### src/rtl/lbm_step_scheduler.sv
// rtl/lbm_step_scheduler.sv - run sequencer for the LBM solver: step kicks, ping-pong bank select and AXI-stream dumps
// A run is num_steps solver steps with a DMA dump every dump_interval steps and always after the last one.
module lbm_step_scheduler #(
    parameter logic [19:0] TIMEOUT = 20'd1000000
) (
    input  logic        clk,
    input  logic        rst_n,
    input  logic        start,
    input  logic        abort,
    input  logic [31:0] num_steps,
    input  logic [15:0] dump_interval,
    input  logic        step_done,
    input  logic        dump_done,
    output logic        solver_en,
    output logic        step_start,
    output logic        bank_sel,
    output logic        dump_start,
    output logic [31:0] step_count,
    output logic        busy,
    output logic        done,
    output logic        timeout_err
);

    typedef enum logic [2:0] {
        S_IDLE,
        S_STEP,
        S_WAIT_STEP,
        S_DUMP,
        S_WAIT_DUMP,
        S_DONE,
        S_FAULT
    } state_t;

    state_t      state_q;
    logic [31:0] num_steps_q;
    logic [15:0] dump_interval_q;
    logic [31:0] step_count_q;
    logic [15:0] since_dump_q;
    logic [19:0] wdog_q;
    logic        final_q;

    logic        solver_en_q;
    logic        step_start_q;
    logic        bank_sel_q;
    logic        dump_start_q;
    logic        busy_q;
    logic        done_q;
    logic        timeout_err_q;

    logic [31:0] step_count_d;
    logic [15:0] since_dump_d;
    logic [19:0] wdog_d;
    logic        wdog_expired;
    logic        last_step;
    logic        interval_hit;

    assign step_count_d = step_count_q + 32'd1;
    assign since_dump_d = since_dump_q + 16'd1;
    assign wdog_d       = wdog_q + 20'd1;
    assign wdog_expired = (wdog_q == TIMEOUT - 20'd1);
    assign last_step    = (step_count_d == num_steps_q);
    assign interval_hit = (dump_interval_q != 16'd0) && (since_dump_d == dump_interval_q);

    always_ff @(posedge clk or negedge rst_n) begin
        if (!rst_n) begin
            state_q         <= S_IDLE;
            num_steps_q     <= 32'd0;
            dump_interval_q <= 16'd0;
            step_count_q    <= 32'd0;
            since_dump_q    <= 16'd0;
            wdog_q          <= 20'd0;
            final_q         <= 1'b0;
            solver_en_q     <= 1'b0;
            step_start_q    <= 1'b0;
            bank_sel_q      <= 1'b0;
            dump_start_q    <= 1'b0;
            busy_q          <= 1'b0;
            done_q          <= 1'b0;
            timeout_err_q   <= 1'b0;
        end else begin
            step_start_q <= 1'b0;
            dump_start_q <= 1'b0;
            // busy_q is high exactly in the four active states, so it doubles as the abort qualifier
            if (abort && busy_q) begin
                state_q     <= S_IDLE;
                solver_en_q <= 1'b0;
                busy_q      <= 1'b0;
            end else begin
                case (state_q)
                    S_IDLE, S_DONE, S_FAULT: begin
                        if (start && (num_steps != 32'd0)) begin
                            num_steps_q     <= num_steps;
                            dump_interval_q <= dump_interval;
                            step_count_q    <= 32'd0;
                            since_dump_q    <= 16'd0;
                            final_q         <= 1'b0;
                            done_q          <= 1'b0;
                            timeout_err_q   <= 1'b0;
                            solver_en_q     <= 1'b1;
                            busy_q          <= 1'b1;
                            step_start_q    <= 1'b1;
                            state_q         <= S_STEP;
                        end else if (start) begin
                            done_q  <= 1'b1;
                            state_q <= S_IDLE;
                        end else if (state_q == S_DONE) begin
                            state_q <= S_IDLE;
                        end
                    end
                    S_STEP: begin
                        wdog_q  <= 20'd0;
                        state_q <= S_WAIT_STEP;
                    end
                    S_WAIT_STEP: begin
                        if (step_done) begin
                            step_count_q <= step_count_d;
                            bank_sel_q   <= ~bank_sel_q;
                            if (last_step) begin
                                final_q      <= 1'b1;
                                since_dump_q <= since_dump_d;
                                dump_start_q <= 1'b1;
                                state_q      <= S_DUMP;
                            end else if (interval_hit) begin
                                final_q      <= 1'b0;
                                since_dump_q <= 16'd0;
                                dump_start_q <= 1'b1;
                                state_q      <= S_DUMP;
                            end else begin
                                since_dump_q <= since_dump_d;
                                step_start_q <= 1'b1;
                                state_q      <= S_STEP;
                            end
                        end else if (wdog_expired) begin
                            timeout_err_q <= 1'b1;
                            solver_en_q   <= 1'b0;
                            busy_q        <= 1'b0;
                            state_q       <= S_FAULT;
                        end else begin
                            wdog_q <= wdog_d;
                        end
                    end
                    S_DUMP: begin
                        wdog_q  <= 20'd0;
                        state_q <= S_WAIT_DUMP;
                    end
                    S_WAIT_DUMP: begin
                        if (dump_done) begin
                            if (final_q) begin
                                done_q      <= 1'b1;
                                solver_en_q <= 1'b0;
                                busy_q      <= 1'b0;
                                state_q     <= S_DONE;
                            end else begin
                                step_start_q <= 1'b1;
                                state_q      <= S_STEP;
                            end
                        end else if (wdog_expired) begin
                            timeout_err_q <= 1'b1;
                            solver_en_q   <= 1'b0;
                            busy_q        <= 1'b0;
                            state_q       <= S_FAULT;
                        end else begin
                            wdog_q <= wdog_d;
                        end
                    end
                    default: begin
                        solver_en_q <= 1'b0;
                        busy_q      <= 1'b0;
                        state_q     <= S_IDLE;
                    end
                endcase
            end
        end
    end

    assign solver_en   = solver_en_q;
    assign step_start  = step_start_q;
    assign bank_sel    = bank_sel_q;
    assign dump_start  = dump_start_q;
    assign step_count  = step_count_q;
    assign busy        = busy_q;
    assign done        = done_q;
    assign timeout_err = timeout_err_q;

endmodule
### config.mk
export PLATFORM = asap7
export DESIGN_NAME = lbm_step_scheduler
export DESIGN_NICKNAME = d
export VERILOG_FILES = /design/src/rtl/lbm_step_scheduler.sv
export SDC_FILE = /design/constraint.sdc
export NUM_CORES = 1
export LEC_CHECK = 0
export ABC_CLOCK_PERIOD_IN_PS = 370
export BUFFER_PORTS_ARGS = -buffer_cell BUFx2_ASAP7_75t_R
export CORE_ASPECT_RATIO = 1.2
export CORE_UTILIZATION = 30
export CORNER = BC
export DETAILED_ROUTE_END_ITERATION = 16
export PLACE_DENSITY_LB_ADDON = 0.05
export SKIP_LAST_GASP = 1
export SLEW_MARGIN = 30
export SYNTH_ARGS = -nofsm -noshare
export SYNTH_HDL_FRONTEND = slang
export SYNTH_SLANG_ARGS = --single-unit
export TNS_END_PERCENT = 20
### constraint.sdc
# times in ps, capacitances in fF
create_clock -name clk -period 370 [get_ports clk]
set_input_delay 18.5 -clock clk [delete_from_list [all_inputs] [get_ports clk]]
set_output_delay 18.5 -clock clk [all_outputs]
set_load 1 [all_outputs]
After elaboration in Yosys (flattened, before gate mapping)
Cells that the tools add are included.
{"block": "totals", "input_bits": 54, "output_inout_bits": 39, "regBits": 127}
{"block": "op_classes", "n_eq_ne": 22, "addsub": 3, "reduce_logical": 20, "mux": 62, "bitwise": 2}
{"operator": "$mux 16", "n": 4}
{"operator": "$mux 32", "n": 2}
{"operator": "$pmux 32 s2", "n": 1}
{"operator": "$mux 20", "n": 3}
{"operator": "$pmux 20 s3", "n": 1}
{"operator": "$mux 1", "n": 33}
{"operator": "$add 32x1->32 const B", "n": 1}
{"operator": "$eq 32x32->1", "n": 1}
{"operator": "$pmux 16 s2", "n": 1}
{"operator": "$reduce_bool 32->1", "n": 1}
{"operator": "$mux 3", "n": 8}
{"operator": "$add 20x1->20 const B", "n": 1}
{"operator": "$eq 20x20->1 const B", "n": 1}
{"operator": "$add 16x1->16 const B", "n": 1}
{"operator": "$eq 16x16->1", "n": 1}
{"operator": "$reduce_bool 16->1", "n": 1}
{"operator": "$pmux 3 s5", "n": 1}
{"operator": "$reduce_and 5->1", "n": 3}
{"operator": "$ne 2x2->1 const B", "n": 6}
{"operator": "$ne 3x3->1 const B", "n": 4}
{"operator": "$reduce_and 4->1", "n": 3}
{"operator": "$eq 3x3->1 const B", "n": 3}
{"operator": "$pmux 1 s4", "n": 2}
{"operator": "$eq 3x2->1 const B", "n": 2}
{"operator": "other kinds (15)", "n": 24}

Longest topological paths before layout
Gate-level depths: netlist (run 1).
{"block": "logic_depth", "word_depth": 8, "mapped_depth": 12}

Worst setup path after synthesis (run 1)
No wires, ideal clock.
{"block": "synth_timing", "kind": "register -> register", "startpoint": "register step_count_q[9] (netlist: step_count[9])", "endpoint": "register since_dump_q[10]", "setup_ps": 14.7, "stages_incl_launch_ff": 12, "required_time_ps": 355.3, "path_buffers": 2, "arrival_time_ps": 323.9, "slack_ps": 31.4, "period_less_slack_ps": 338.6, "path_cell_list": "DFFASRHQNx1 OR5x1 OR3x2 BUFx6f OR4x2 XNOR2x1 AOI211x1 AND5x1 AND5x2 BUFx12f OR2x6 AO22x2"}
{"block": "synth_between", "elab_chain_cells": 5}
{"item": "from (decl)", "line": "37", "rtl": "logic [31:0] step_count_q;"}
{"item": "from (signal assigned)", "line": "116", "rtl": "step_count_q <= step_count_d;"}
{"item": "$add 32x1->32", "line": "57", "rtl": "assign step_count_d = step_count_q + 32'd1;"}
{"item": "$eq 32x32->1", "line": "61", "rtl": "assign last_step = (step_count_d == num_steps_q);"}
{"item": "$mux 16", "line": "118", "rtl": "if (last_step) begin"}
{"item": "$mux 16", "line": "115", "rtl": "if (step_done) begin"}
{"item": "$pmux 16 s2", "line": "89", "rtl": "case (state_q)"}
{"item": "to (signal assigned)", "line": "120", "rtl": "since_dump_q <= since_dump_d;"}
{"item": "to (signal assigned)", "line": "129", "rtl": "since_dump_q <= since_dump_d;"}
{"item": "to (decl)", "line": "38", "rtl": "logic [15:0] since_dump_q;"}
Every way passes these cells. The select of a mux whose other input is x is not followed.
A chain may end at the register's enable or synchronous reset.

Worst setup path in the final report (run 1)
{"block": "layout_timing", "startpoint": "register step_count_q[8] (netlist: step_count[8])", "endpoint": "register state_q[1]"}
{"block": "layout_between", "elab_chain_cells": 6}
{"item": "$add 32x1->32", "line": "57"}
{"item": "$eq 32x32->1", "line": "61"}
{"item": "$mux 2", "line": "118"}
{"item": "$mux 3", "line": "115"}
{"item": "$pmux 3 s5", "line": "89"}
{"item": "$mux 3", "line": "84", "rtl": "if (abort && busy_q) begin"}
{"item": "to (signal assigned)", "line": "85", "rtl": "state_q <= S_IDLE;"}
{"item": "to (signal assigned)", "line": "112", "rtl": "state_q <= S_WAIT_STEP;"}
{"item": "to (signal assigned)", "line": "122", "rtl": "state_q <= S_DUMP;"}
{"item": "to (decl)", "line": "34", "rtl": "state_t state_q;"}
Every way passes these cells.

==> results of run 1 <==
-- sequential cells by signal, indices dropped and copies added, names as in the netlist --
| signal | flops |
|---|---|
| bank_sel | 1 |
| busy | 1 |
| done | 1 |
| dump_interval_q | 16 |
| dump_start | 1 |
| final_q | 1 |
| num_steps_q | 32 |
| since_dump_q | 16 |
| solver_en | 1 |
| state_q | 3 |
| step_count | 32 |
| step_start | 1 |
| timeout_err | 1 |
| wdog_q | 20 |
-- worst min-delay path, stage by stage --
cell    delay (ps)
BUFx2           10
BUFx2           15
BUFx2           14
OA21x2          16
-- path summary, 6_finish.rpt --
kind                                      endpoint  depth (start not counted)     startpoint  slack, ps
worst max-delay path                    state_q[1]                         11  step_count[8]         10
worst min-delay path               num_steps_q[26]                          4  num_steps[26]          3
worst max register to register          state_q[1]                         11  step_count[8]         10
worst min register to register           wdog_q[5]                          1      wdog_q[5]         38
max in group asynchronous           step_count[18]                          7          rst_n        286
min in group asynchronous       dump_interval_q[8]                          6          rst_n         13
-- cell usage in the layout, fill, tap and decap left out, drive strengths merged --
cell type,instances
AO22,6
DFFASRHQN,127
XNOR2,47
NAND3,3
AND3,36
OA21,36
AO222,1
AND5,6
AO221,1
AO31,2
OR2,27
OR4,44
OA22,3
AND2,28
AOI22,3
AOI21,16
OR3,45
NOR2,61
AO211,2
NAND2,30
XOR2,14
OA33,1
OA211,6
NOR3,9
BUF,304
AO32,19
AOI211,2
OAI21,43
AO21,93
TIEHI,127
AND4,9
OAI22,10
OA31,2
INV,96
OR5,17
-- metrics by stage --
| step | utilization (%) | instances |
|---|---|---|
| after detailed placement | 34.8 | 1257 |
| after floorplan | - | 1007 |
| after global routing | 39.3 | 1438 |
| after CTS | 39.1 | 1434 |
| after global placement | 34.8 | 1257 |
| final | 39.3 | 1438 |
-- what timing repair did --
| action | in CTS | in global routing |
|---|---|---|
| hold buffers | 145 | 2 |
| resized for setup | 0 | 0 |
| hold endpoints to repair | 93 | 36 |
-- cell families after synthesis --
group	Yosys count	synth area share, %
buffers and inverters	131	6.31
other	1	0.0356
AOI/OAI and AO/OA	246	22.0
and+or+nand+nor	315	24.6
xor gates and xnor gates	61	7.98
DFF	127	39.1
-- layout make-up --
| cell class | count | area share [%] |
|---|---|---|
| multi-input cells | 622 | 42.4 |
| flip-flops and latches | 127 | 30.4 |
| repair buffers | 286 | 14.1 |
| tie cells | 127 | 3.51 |
| clock buffers | 18 | 3.47 |
| well taps | 162 | 2.99 |
| inverters | 82 | 2.27 |
| clock inverters | 14 | 0.839 |
-- routing by layer --
metal	wire, um	track usage [%]	part of all wire (%)
M7	0	0	0
M6	0	0	0
M5	88	2.33	2.6
M4	157	1.88	4.6
M3	1730	17.5	51
M2	1420	19.5	42
-- power by group --
group	internal (mW)	leakage (nW)	total [mW]	switching (mW)
clock	0.450	6.55	0.740	0.290
sequential	0.656	13.7	0.836	0.180
combinational	0.725	65.5	1.41	0.684
total	1.83	85.8	2.98	1.15
==> flow_summary.ini, run 1 <==
[route]
postRouteAntennaNets = 0
dr.pass1.iters = 4
drtIter0Drc = 171
vias = 9839
drc_errors = 0
wl_per_cell_um = 2.36
avgViaCountPerCell = 6.84
routed_wl_um = 3400

[floorplan]
die_w_um = 20.5
core_um2 = 403
die_area_um2 = 495
rows = 81
die_h_um = 24.2
num_io_pins = 93
start_util_pct = 30.5

[clocking]
clk_pin_slew_ps = 10
clk_path_buf_depth = 2
cts_tree = built
cts_root_buf = BUFx8
h-tree-depth = 4
cts_setup_buffers = 0
cts_inserted_buffers = 17
clk_latency_ps = 61
numClockSinks = 127

[setup_path]
cp.required_ps = 415
worstPathCellList = OR5x1 > OR3x2 > BUFx3 > OR2x2 > OA21x2 > OR4x1 > OR5x1 > OR4x1 > AO31x2 > OAI21x1 > BUFx2
crit_path_end_kind = register
critPathMaxStageDelay_ps = 48
crit_fanout = 11
worst_ep_arrival_time_ps = 405
path_class = reg -> reg
critPathTopFamily = simple AND/OR/NAND/NOR gates
slowest_stage = DFFASRHQNx1
critPathBufInv = 2
cp-start-kind = register

[sta]
fmax_mhz = 2780
tns_ps = 0
grt_setup_unrepaired = no
worstMarginPinSlew_ps = 145
fin_crit_sh_pct = 97.3
period_needed_ps = 360
finClkSkew_ps = 5.51
setup_viol = 0
hold_violations = 0
maxSlewViolCount = 0
setup_ws_ps = 9.89
holdWs_ps = 3.18
slew-limit-headroom_pct = 54.6

[grt]
grt_pass1_wl_um = 5120
overflow = 0
grt_usage_pct = 8.46
grt_pass1_vias = 9060
grt_max_degree = 63

[hold_path]
hp-class = in -> reg

[layout]
multi_input_area_um2 = 67.1
final.fill_count = 2109
n_antenna_cell = 0
area_delta_synth_final_pct = 28.6
regArea_um2 = 48.1
fin_nets = 1317
final_area_um2 = 158
final_layout_size_suffix_gt1_share_pct = 38.9

[place]
placement.io_buffers = 92
dpl_worst_slack_ps = 21.2
hpwlAfterDp_um = 2510
placed_area_um2 = 140
gp_congestion = 0.554

[yosys]
synth_top_area_cell = DFFASRHQNx1
yosysTopAreaCellShare_pct = 39.1
netlist_instances = 881
ys_ff_latch = 127
syn_avg_cell_area_um2 = 0.140
ys_warn_count = 1
synth_area_leaders = DFFASRHQNx1 (39%), AO21x1 (6.5%), XNOR2x2 (5.9%), NOR2x1 (4.3%), OAI21x1 (4.1%)
synth_area_um2 = 123
synth_commonest_cells = DFFASRHQNx1 (127), AO21x1 (92), INVx1 (82)
yosysSeqAreaShare_pct = 39.1
ys.flop_type = DFFASRHQNx1
yosysMostFrequentCell = DFFASRHQNx1
synth.distinct_cells = 46
ys_async_sr_fraction_pct = 100

[pwr]
p_leak_nw = 85.8
p_per_area_nw_per_um2 = 18900
irDropWorstVdd_mv = 5.47
power_mw = 2.98

[flow_run]
maxCapViolations = 0

[run_status]
run_status = finished, final reports clean
(Power assumes the default switching activity.)
==> inputs of run 2 (changes only) <==
Settings changed: CTS_BUF_LIST set to BUFx16f_ASAP7_75t_R.
==> run 2 against run 1 <==
Compared with the run above: fmax up 0.95%; largest power group unchanged; core utilization down 0.83 points; clock power about the same; sequential cell count unchanged; critical endpoint is now since_dump_q[8]; sequential share of layout area up 0.65 points; clock skew up 1.5 ps; count of clock-buffer cells in the layout down 1.
==> flow_summary.ini, run 2 (synthesis gave the netlist of run 1 again) <==
[layout]
final_common_cell = BUFx2
fin_nets = 1271
regArea_um2 = 48.1
final_layout_size_suffix_gt1_share_pct = 36.7
multi_input_area_um2 = 67.1
area_delta_synth_final_pct = 25.9
final_cell_mix = BUFx2 (192), DFFASRHQNx1 (127), TIEHIx1 (127)
n_antenna_cell = 0
final.fill_count = 2096

[setup_path]
worst_ep_arrival_time_ps = 389
path_class = reg -> reg
cp.required_ps = 403
crit_path_end_kind = register
crit_fanout = 9
cp-start-kind = register
reg2regPathDepth = 11

[route]
avgViaCountPerCell = 6.92
drtIter0Drc = 183
routed_wl_um = 3370
drc_errors = 0
wl_per_cell_um = 2.42
postRouteAntennaNets = 0
vias = 9628
dr.pass1.iters = 3

[sta]
worstMarginPinSlew_ps = 146
finClkSkew_ps = 7.04
fin_crit_sh_pct = 96.4
grt_setup_unrepaired = no
tns_ps = 0
hold_violations = 0
slew-limit-headroom_pct = 54.3
maxSlewViolCount = 0
period_needed_ps = 357
setup_viol = 0
fmax_mhz = 2800
holdWs_ps = 3.97

[clocking]
clk_pin_slew_ps = 10
h-tree-depth = 4
cts_inserted_buffers = 17
cts_setup_buffers = 0
hold_buffers = 100
cts_resized = 0
clk_latency_ps = 51
cts_root_buf = BUFx16f
clk_path_buf_depth = 2
numClockSinks = 127
cts_tree = built

[pwr]
p_per_area_nw_per_um2 = 18700
p_comb_share_pct = 45.8
p_int_mw = 1.77
switching_share_pct = 39.1
switchingPower_mw = 1.13
clockPowerShare_pct = 25.4
p_leak_nw = 83.8
seqPwrFrac_pct = 28.8
irDropWorstVdd_mv = 5.65

[floorplan]
die_area_um2 = 495
die_h_um = 24.2
die_w_um = 20.5
rows = 81
start_util_pct = 30.5
num_io_pins = 93
core_um2 = 403

[place]
gp_congestion = 0.554
hpwlAfterDp_um = 2510
placement.io_buffers = 92

[grt]
grt_pass1_wl_um = 5040
grt_max_degree = 65
grt_usage_pct = 8.34
overflow = 0
grt_pass1_vias = 8832

[hold_path]
hp-class = in -> reg
whs_path_depth = 3

[run_status]
run_status = finished, final reports clean

[flow_run]
maxCapViolations = 0
-- run 2: cell count changes in the layout (fill, tap and decap cells not counted), sizes merged --
cell | previous run | this run
BUF | 304 | 257
INV | 96 | 97
-- run 2: final cells by class --
| class | instances | share of cell area [%] |
|---|---|---|
| tie cells | 127 | 3.59 |
| clock inverters | 15 | 0.895 |
| inverters | 82 | 2.32 |
| flip-flops and latches | 127 | 31.1 |
| repair buffers | 240 | 12.2 |
| well taps | 162 | 3.05 |
| multi-input cells | 622 | 43.3 |
| clock buffers | 17 | 3.52 |
-- run 2: worst paths after layout --
path	from	slack, ps	endpoint
worst max-delay path	step_count[8]	13	since_dump_q[8]
worst min-delay path	abort	4	state_q[1]
worst max register to register	step_count[8]	13	since_dump_q[8]
worst min register to register	wdog_q[5]	38	wdog_q[5]
max in group asynchronous	rst_n	284	step_count[18]
min in group asynchronous	rst_n	12	dump_interval_q[10]
-- run 2: power by group through the flow --
stage	Clock [mW]	Combinational, mW	Sequential [mW]
floorplan	0	1.10	0.817
global placement	0	1.29	0.848
finish	0.737	1.33	0.836
global route	0.766	1.39	0.850
detailed placement	0	1.29	0.846
CTS	0.747	1.33	0.839
-- run 2: layer usage --
layer  GRT usage [%]  vias up  wire, um
M6                 0        0         0
M2              19.4     5575      1410
M4              1.92       69       163
M5              2.35        0        90
M3              17.1      325      1710
M7                 0        -         0
M1                 -     3659         -
-- run 2: per-stage QoR --
step	utilization [%]	power, mW	setup WS (ps)	instances	area, um^2
2_1_floorplan	-	1.92	31.4	1007	129
3_5_place_dp	34.8	2.14	21.2	1257	140
5_1_grt	38.4	3.01	6.67	1392	155
3_3_place_gp	34.8	2.14	22.9	1257	140
4_1_cts	38.3	2.92	16.3	1389	154
6_report	38.4	2.90	13.3	1392	155
-- run 2: critical path, cell delays in order, from the launching register on --
cell and delay [ps]:
DFFASRHQNx1 48, OR5x1 40, OR3x2 38, BUFx3 24, OR4x1 37, XNOR2x2 23, OR3x1 26, NOR3x1 13
AND5x2 40, BUFx3 23, OAI22x1 11, OAI21x1 8
==> inputs of run 3 (changes only) <==
--- a/config.mk
+++ b/config.mk
@@ -15,5 +15,5 @@
 export PLACE_DENSITY_LB_ADDON = 0.05
 export SKIP_LAST_GASP = 1
-export SLEW_MARGIN = 30
+export SLEW_MARGIN = 0
 export SYNTH_ARGS = -nofsm -noshare
 export SYNTH_HDL_FRONTEND = slang
==> constraint.sdc (replaced) <==
# times in ps, capacitances in fF
create_clock -name clk -period 370 [get_ports clk]
set_input_delay 37 -clock clk [delete_from_list [all_inputs] [get_ports clk]]
set_output_delay 37 -clock clk [all_outputs]
set_load 1 [all_outputs]
==> run 3 against run 2 <==
Compared with the run above: core utilization fell by 1.4 points; critical path depth is the same; sequential power about the same; first-iteration DRC count decreased by 3.8%; setup slack got worse by 0.43 ps; cell count is 5.2% lower; clock skew shrank 1.3 ps; non-clock buffer count is 72 lower; via count down 2.7%; worst hold slack worse by 2.2 ps; final area fell by 3.6%; highest routed layer unchanged.
==> flow_summary.ini, run 3 (synthesis gave the netlist of run 1 again) <==
[floorplan]
core_um2 = 403
start_util_pct = 30.5
rows = 81
die_h_um = 24.2
die_area_um2 = 495
num_io_pins = 93
die_w_um = 20.5

[setup_path]
reg2reg_slack_ps = 13
worst_ep_arrival_time_ps = 390
cp-start-kind = register
cp-startpoint = step_count[8]
critPathMaxStageDelay_ps = 47
crit_fanout = 9
crit_top_cell = BUFx3
r2r_end = since_dump_q[13]
worstPathCellList = OR5x1 > OR3x2 > BUFx3 > OR4x1 > XNOR2x2 > OR3x1 > NOR3x1 > AND5x2 > BUFx3 > OAI22x1 > OAI21x1
cp.required_ps = 402
r2r-start = step_count[8]
slowest_stage = DFFASRHQNx1
reg2regPathDepth = 11
crit_path_end_kind = register
path_class = reg -> reg

[pwr]
p_int_mw = 1.74
seqPwrFrac_pct = 29.2
p_per_area_nw_per_um2 = 19100
switching_share_pct = 39.2
p_leak_nw = 80.0
p_comb_share_pct = 45.1
switchingPower_mw = 1.12
clockPowerShare_pct = 25.7
irDropWorstVdd_mv = 5.67

[sta]
period_needed_ps = 357
worstMarginPinSlew_ps = 148
grt_setup_unrepaired = no
setup_viol = 0
tns_ps = 0
fin_crit_sh_pct = 96.5
holdWs_ps = 1.80
slew-limit-headroom_pct = 53.7
fmax_mhz = 2800
finClkSkew_ps = 5.75
hold_violations = 0
maxSlewViolCount = 0

[route]
avgViaCountPerCell = 7.10
routed_wl_um = 3300
vias = 9372
drc_errors = 0
wl_per_cell_um = 2.50
postRouteAntennaNets = 0
dr.pass1.iters = 4
drtIter0Drc = 176

[layout]
final_area_um2 = 149
area_delta_synth_final_pct = 21.3
final_layout_size_suffix_gt1_share_pct = 32.7
fin_nets = 1199
n_antenna_cell = 0
final_cell_mix = DFFASRHQNx1 (127), TIEHIx1 (127), BUFx2 (121)

[grt]
grt_pass1_vias = 8510
grt_usage_pct = 8.23
overflow = 0
grt_pass1_wl_um = 4950
grt_max_degree = 53

[clocking]
cts_resized = 0
numClockSinks = 127
clk_pin_slew_ps = 10
cts_root_buf = BUFx16f
cts_inserted_buffers = 17
clk_path_buf_depth = 2
cts_setup_buffers = 0
cts_tree = built
hold_buffers = 30
clk_latency_ps = 50
h-tree-depth = 4

[flow_run]
maxCapViolations = 0

[place]
placed_area_um2 = 140
placement.io_buffers = 92
gp_congestion = 0.551
hpwlAfterDp_um = 2520

[run_status]
run_status = finished, final reports clean

[hold_path]
hp-class = in -> async
## run 3: layer usage
metal	global-route usage, %	vias to the layer above	routed length, um
M1	-	3516	-
M2	19.1	5437	1410
M3	16.8	352	1640
M4	1.91	67	155
M5	2.42	0	91
M6	0	0	0
M7	0	-	0
## run 3: cell type report
class | count | area [um^2]
clock buffers | 17 | 5.45
clock inverters | 15 | 1.57
fillers | 2034 | 253
inverters | 82 | 3.59
multi-input cells | 622 | 67.1
flip-flops and latches | 127 | 48.1
well taps | 162 | 4.72
tie cells | 127 | 5.55
repair buffers | 168 | 13.2
## run 3: how the worst max path moves through the flow
stage	cells past startpoint	end	slack, ps
final	11	since_dump_q[13]	13
after global routing	11	since_dump_q[12]	5
after CTS	11	since_dump_q[13]	14
after detailed placement	11	since_dump_q[12]	20
after global placement	11	since_dump_q[14]	22
after floorplan	11	since_dump_q[10]	31
## run 3: power by group through the flow
stage	logic, mW	clock network (mW)	registers [mW]
finish	1.29	0.734	0.834
global route	1.36	0.764	0.849
CTS	1.30	0.746	0.838
detailed placement	1.29	0	0.845
global placement	1.29	0	0.848
floorplan	1.10	0	0.817
## run 3: critical path, delay by kind of cell, from the launching register on
family	cells	cell delay (ps)
buffers and inverters	2	47
AOI/OAI and AO/OA	2	19
and+or+nand+nor	6	193
DFF	1	47
xor gates and xnor gates	1	24
## run 3: per-stage QoR
step                      setup slack [ps]  total power [mW]  util, %  std cells
after global placement                22.5              2.14     34.8       1258
after global routing                  5.05              2.97     37.1       1320
after detailed placement              19.9              2.13     34.8       1258
after CTS                             14.2              2.88     37.1       1320
after floorplan                       31.4              1.92        -       1007
final                                 12.9              2.86     37.1       1320
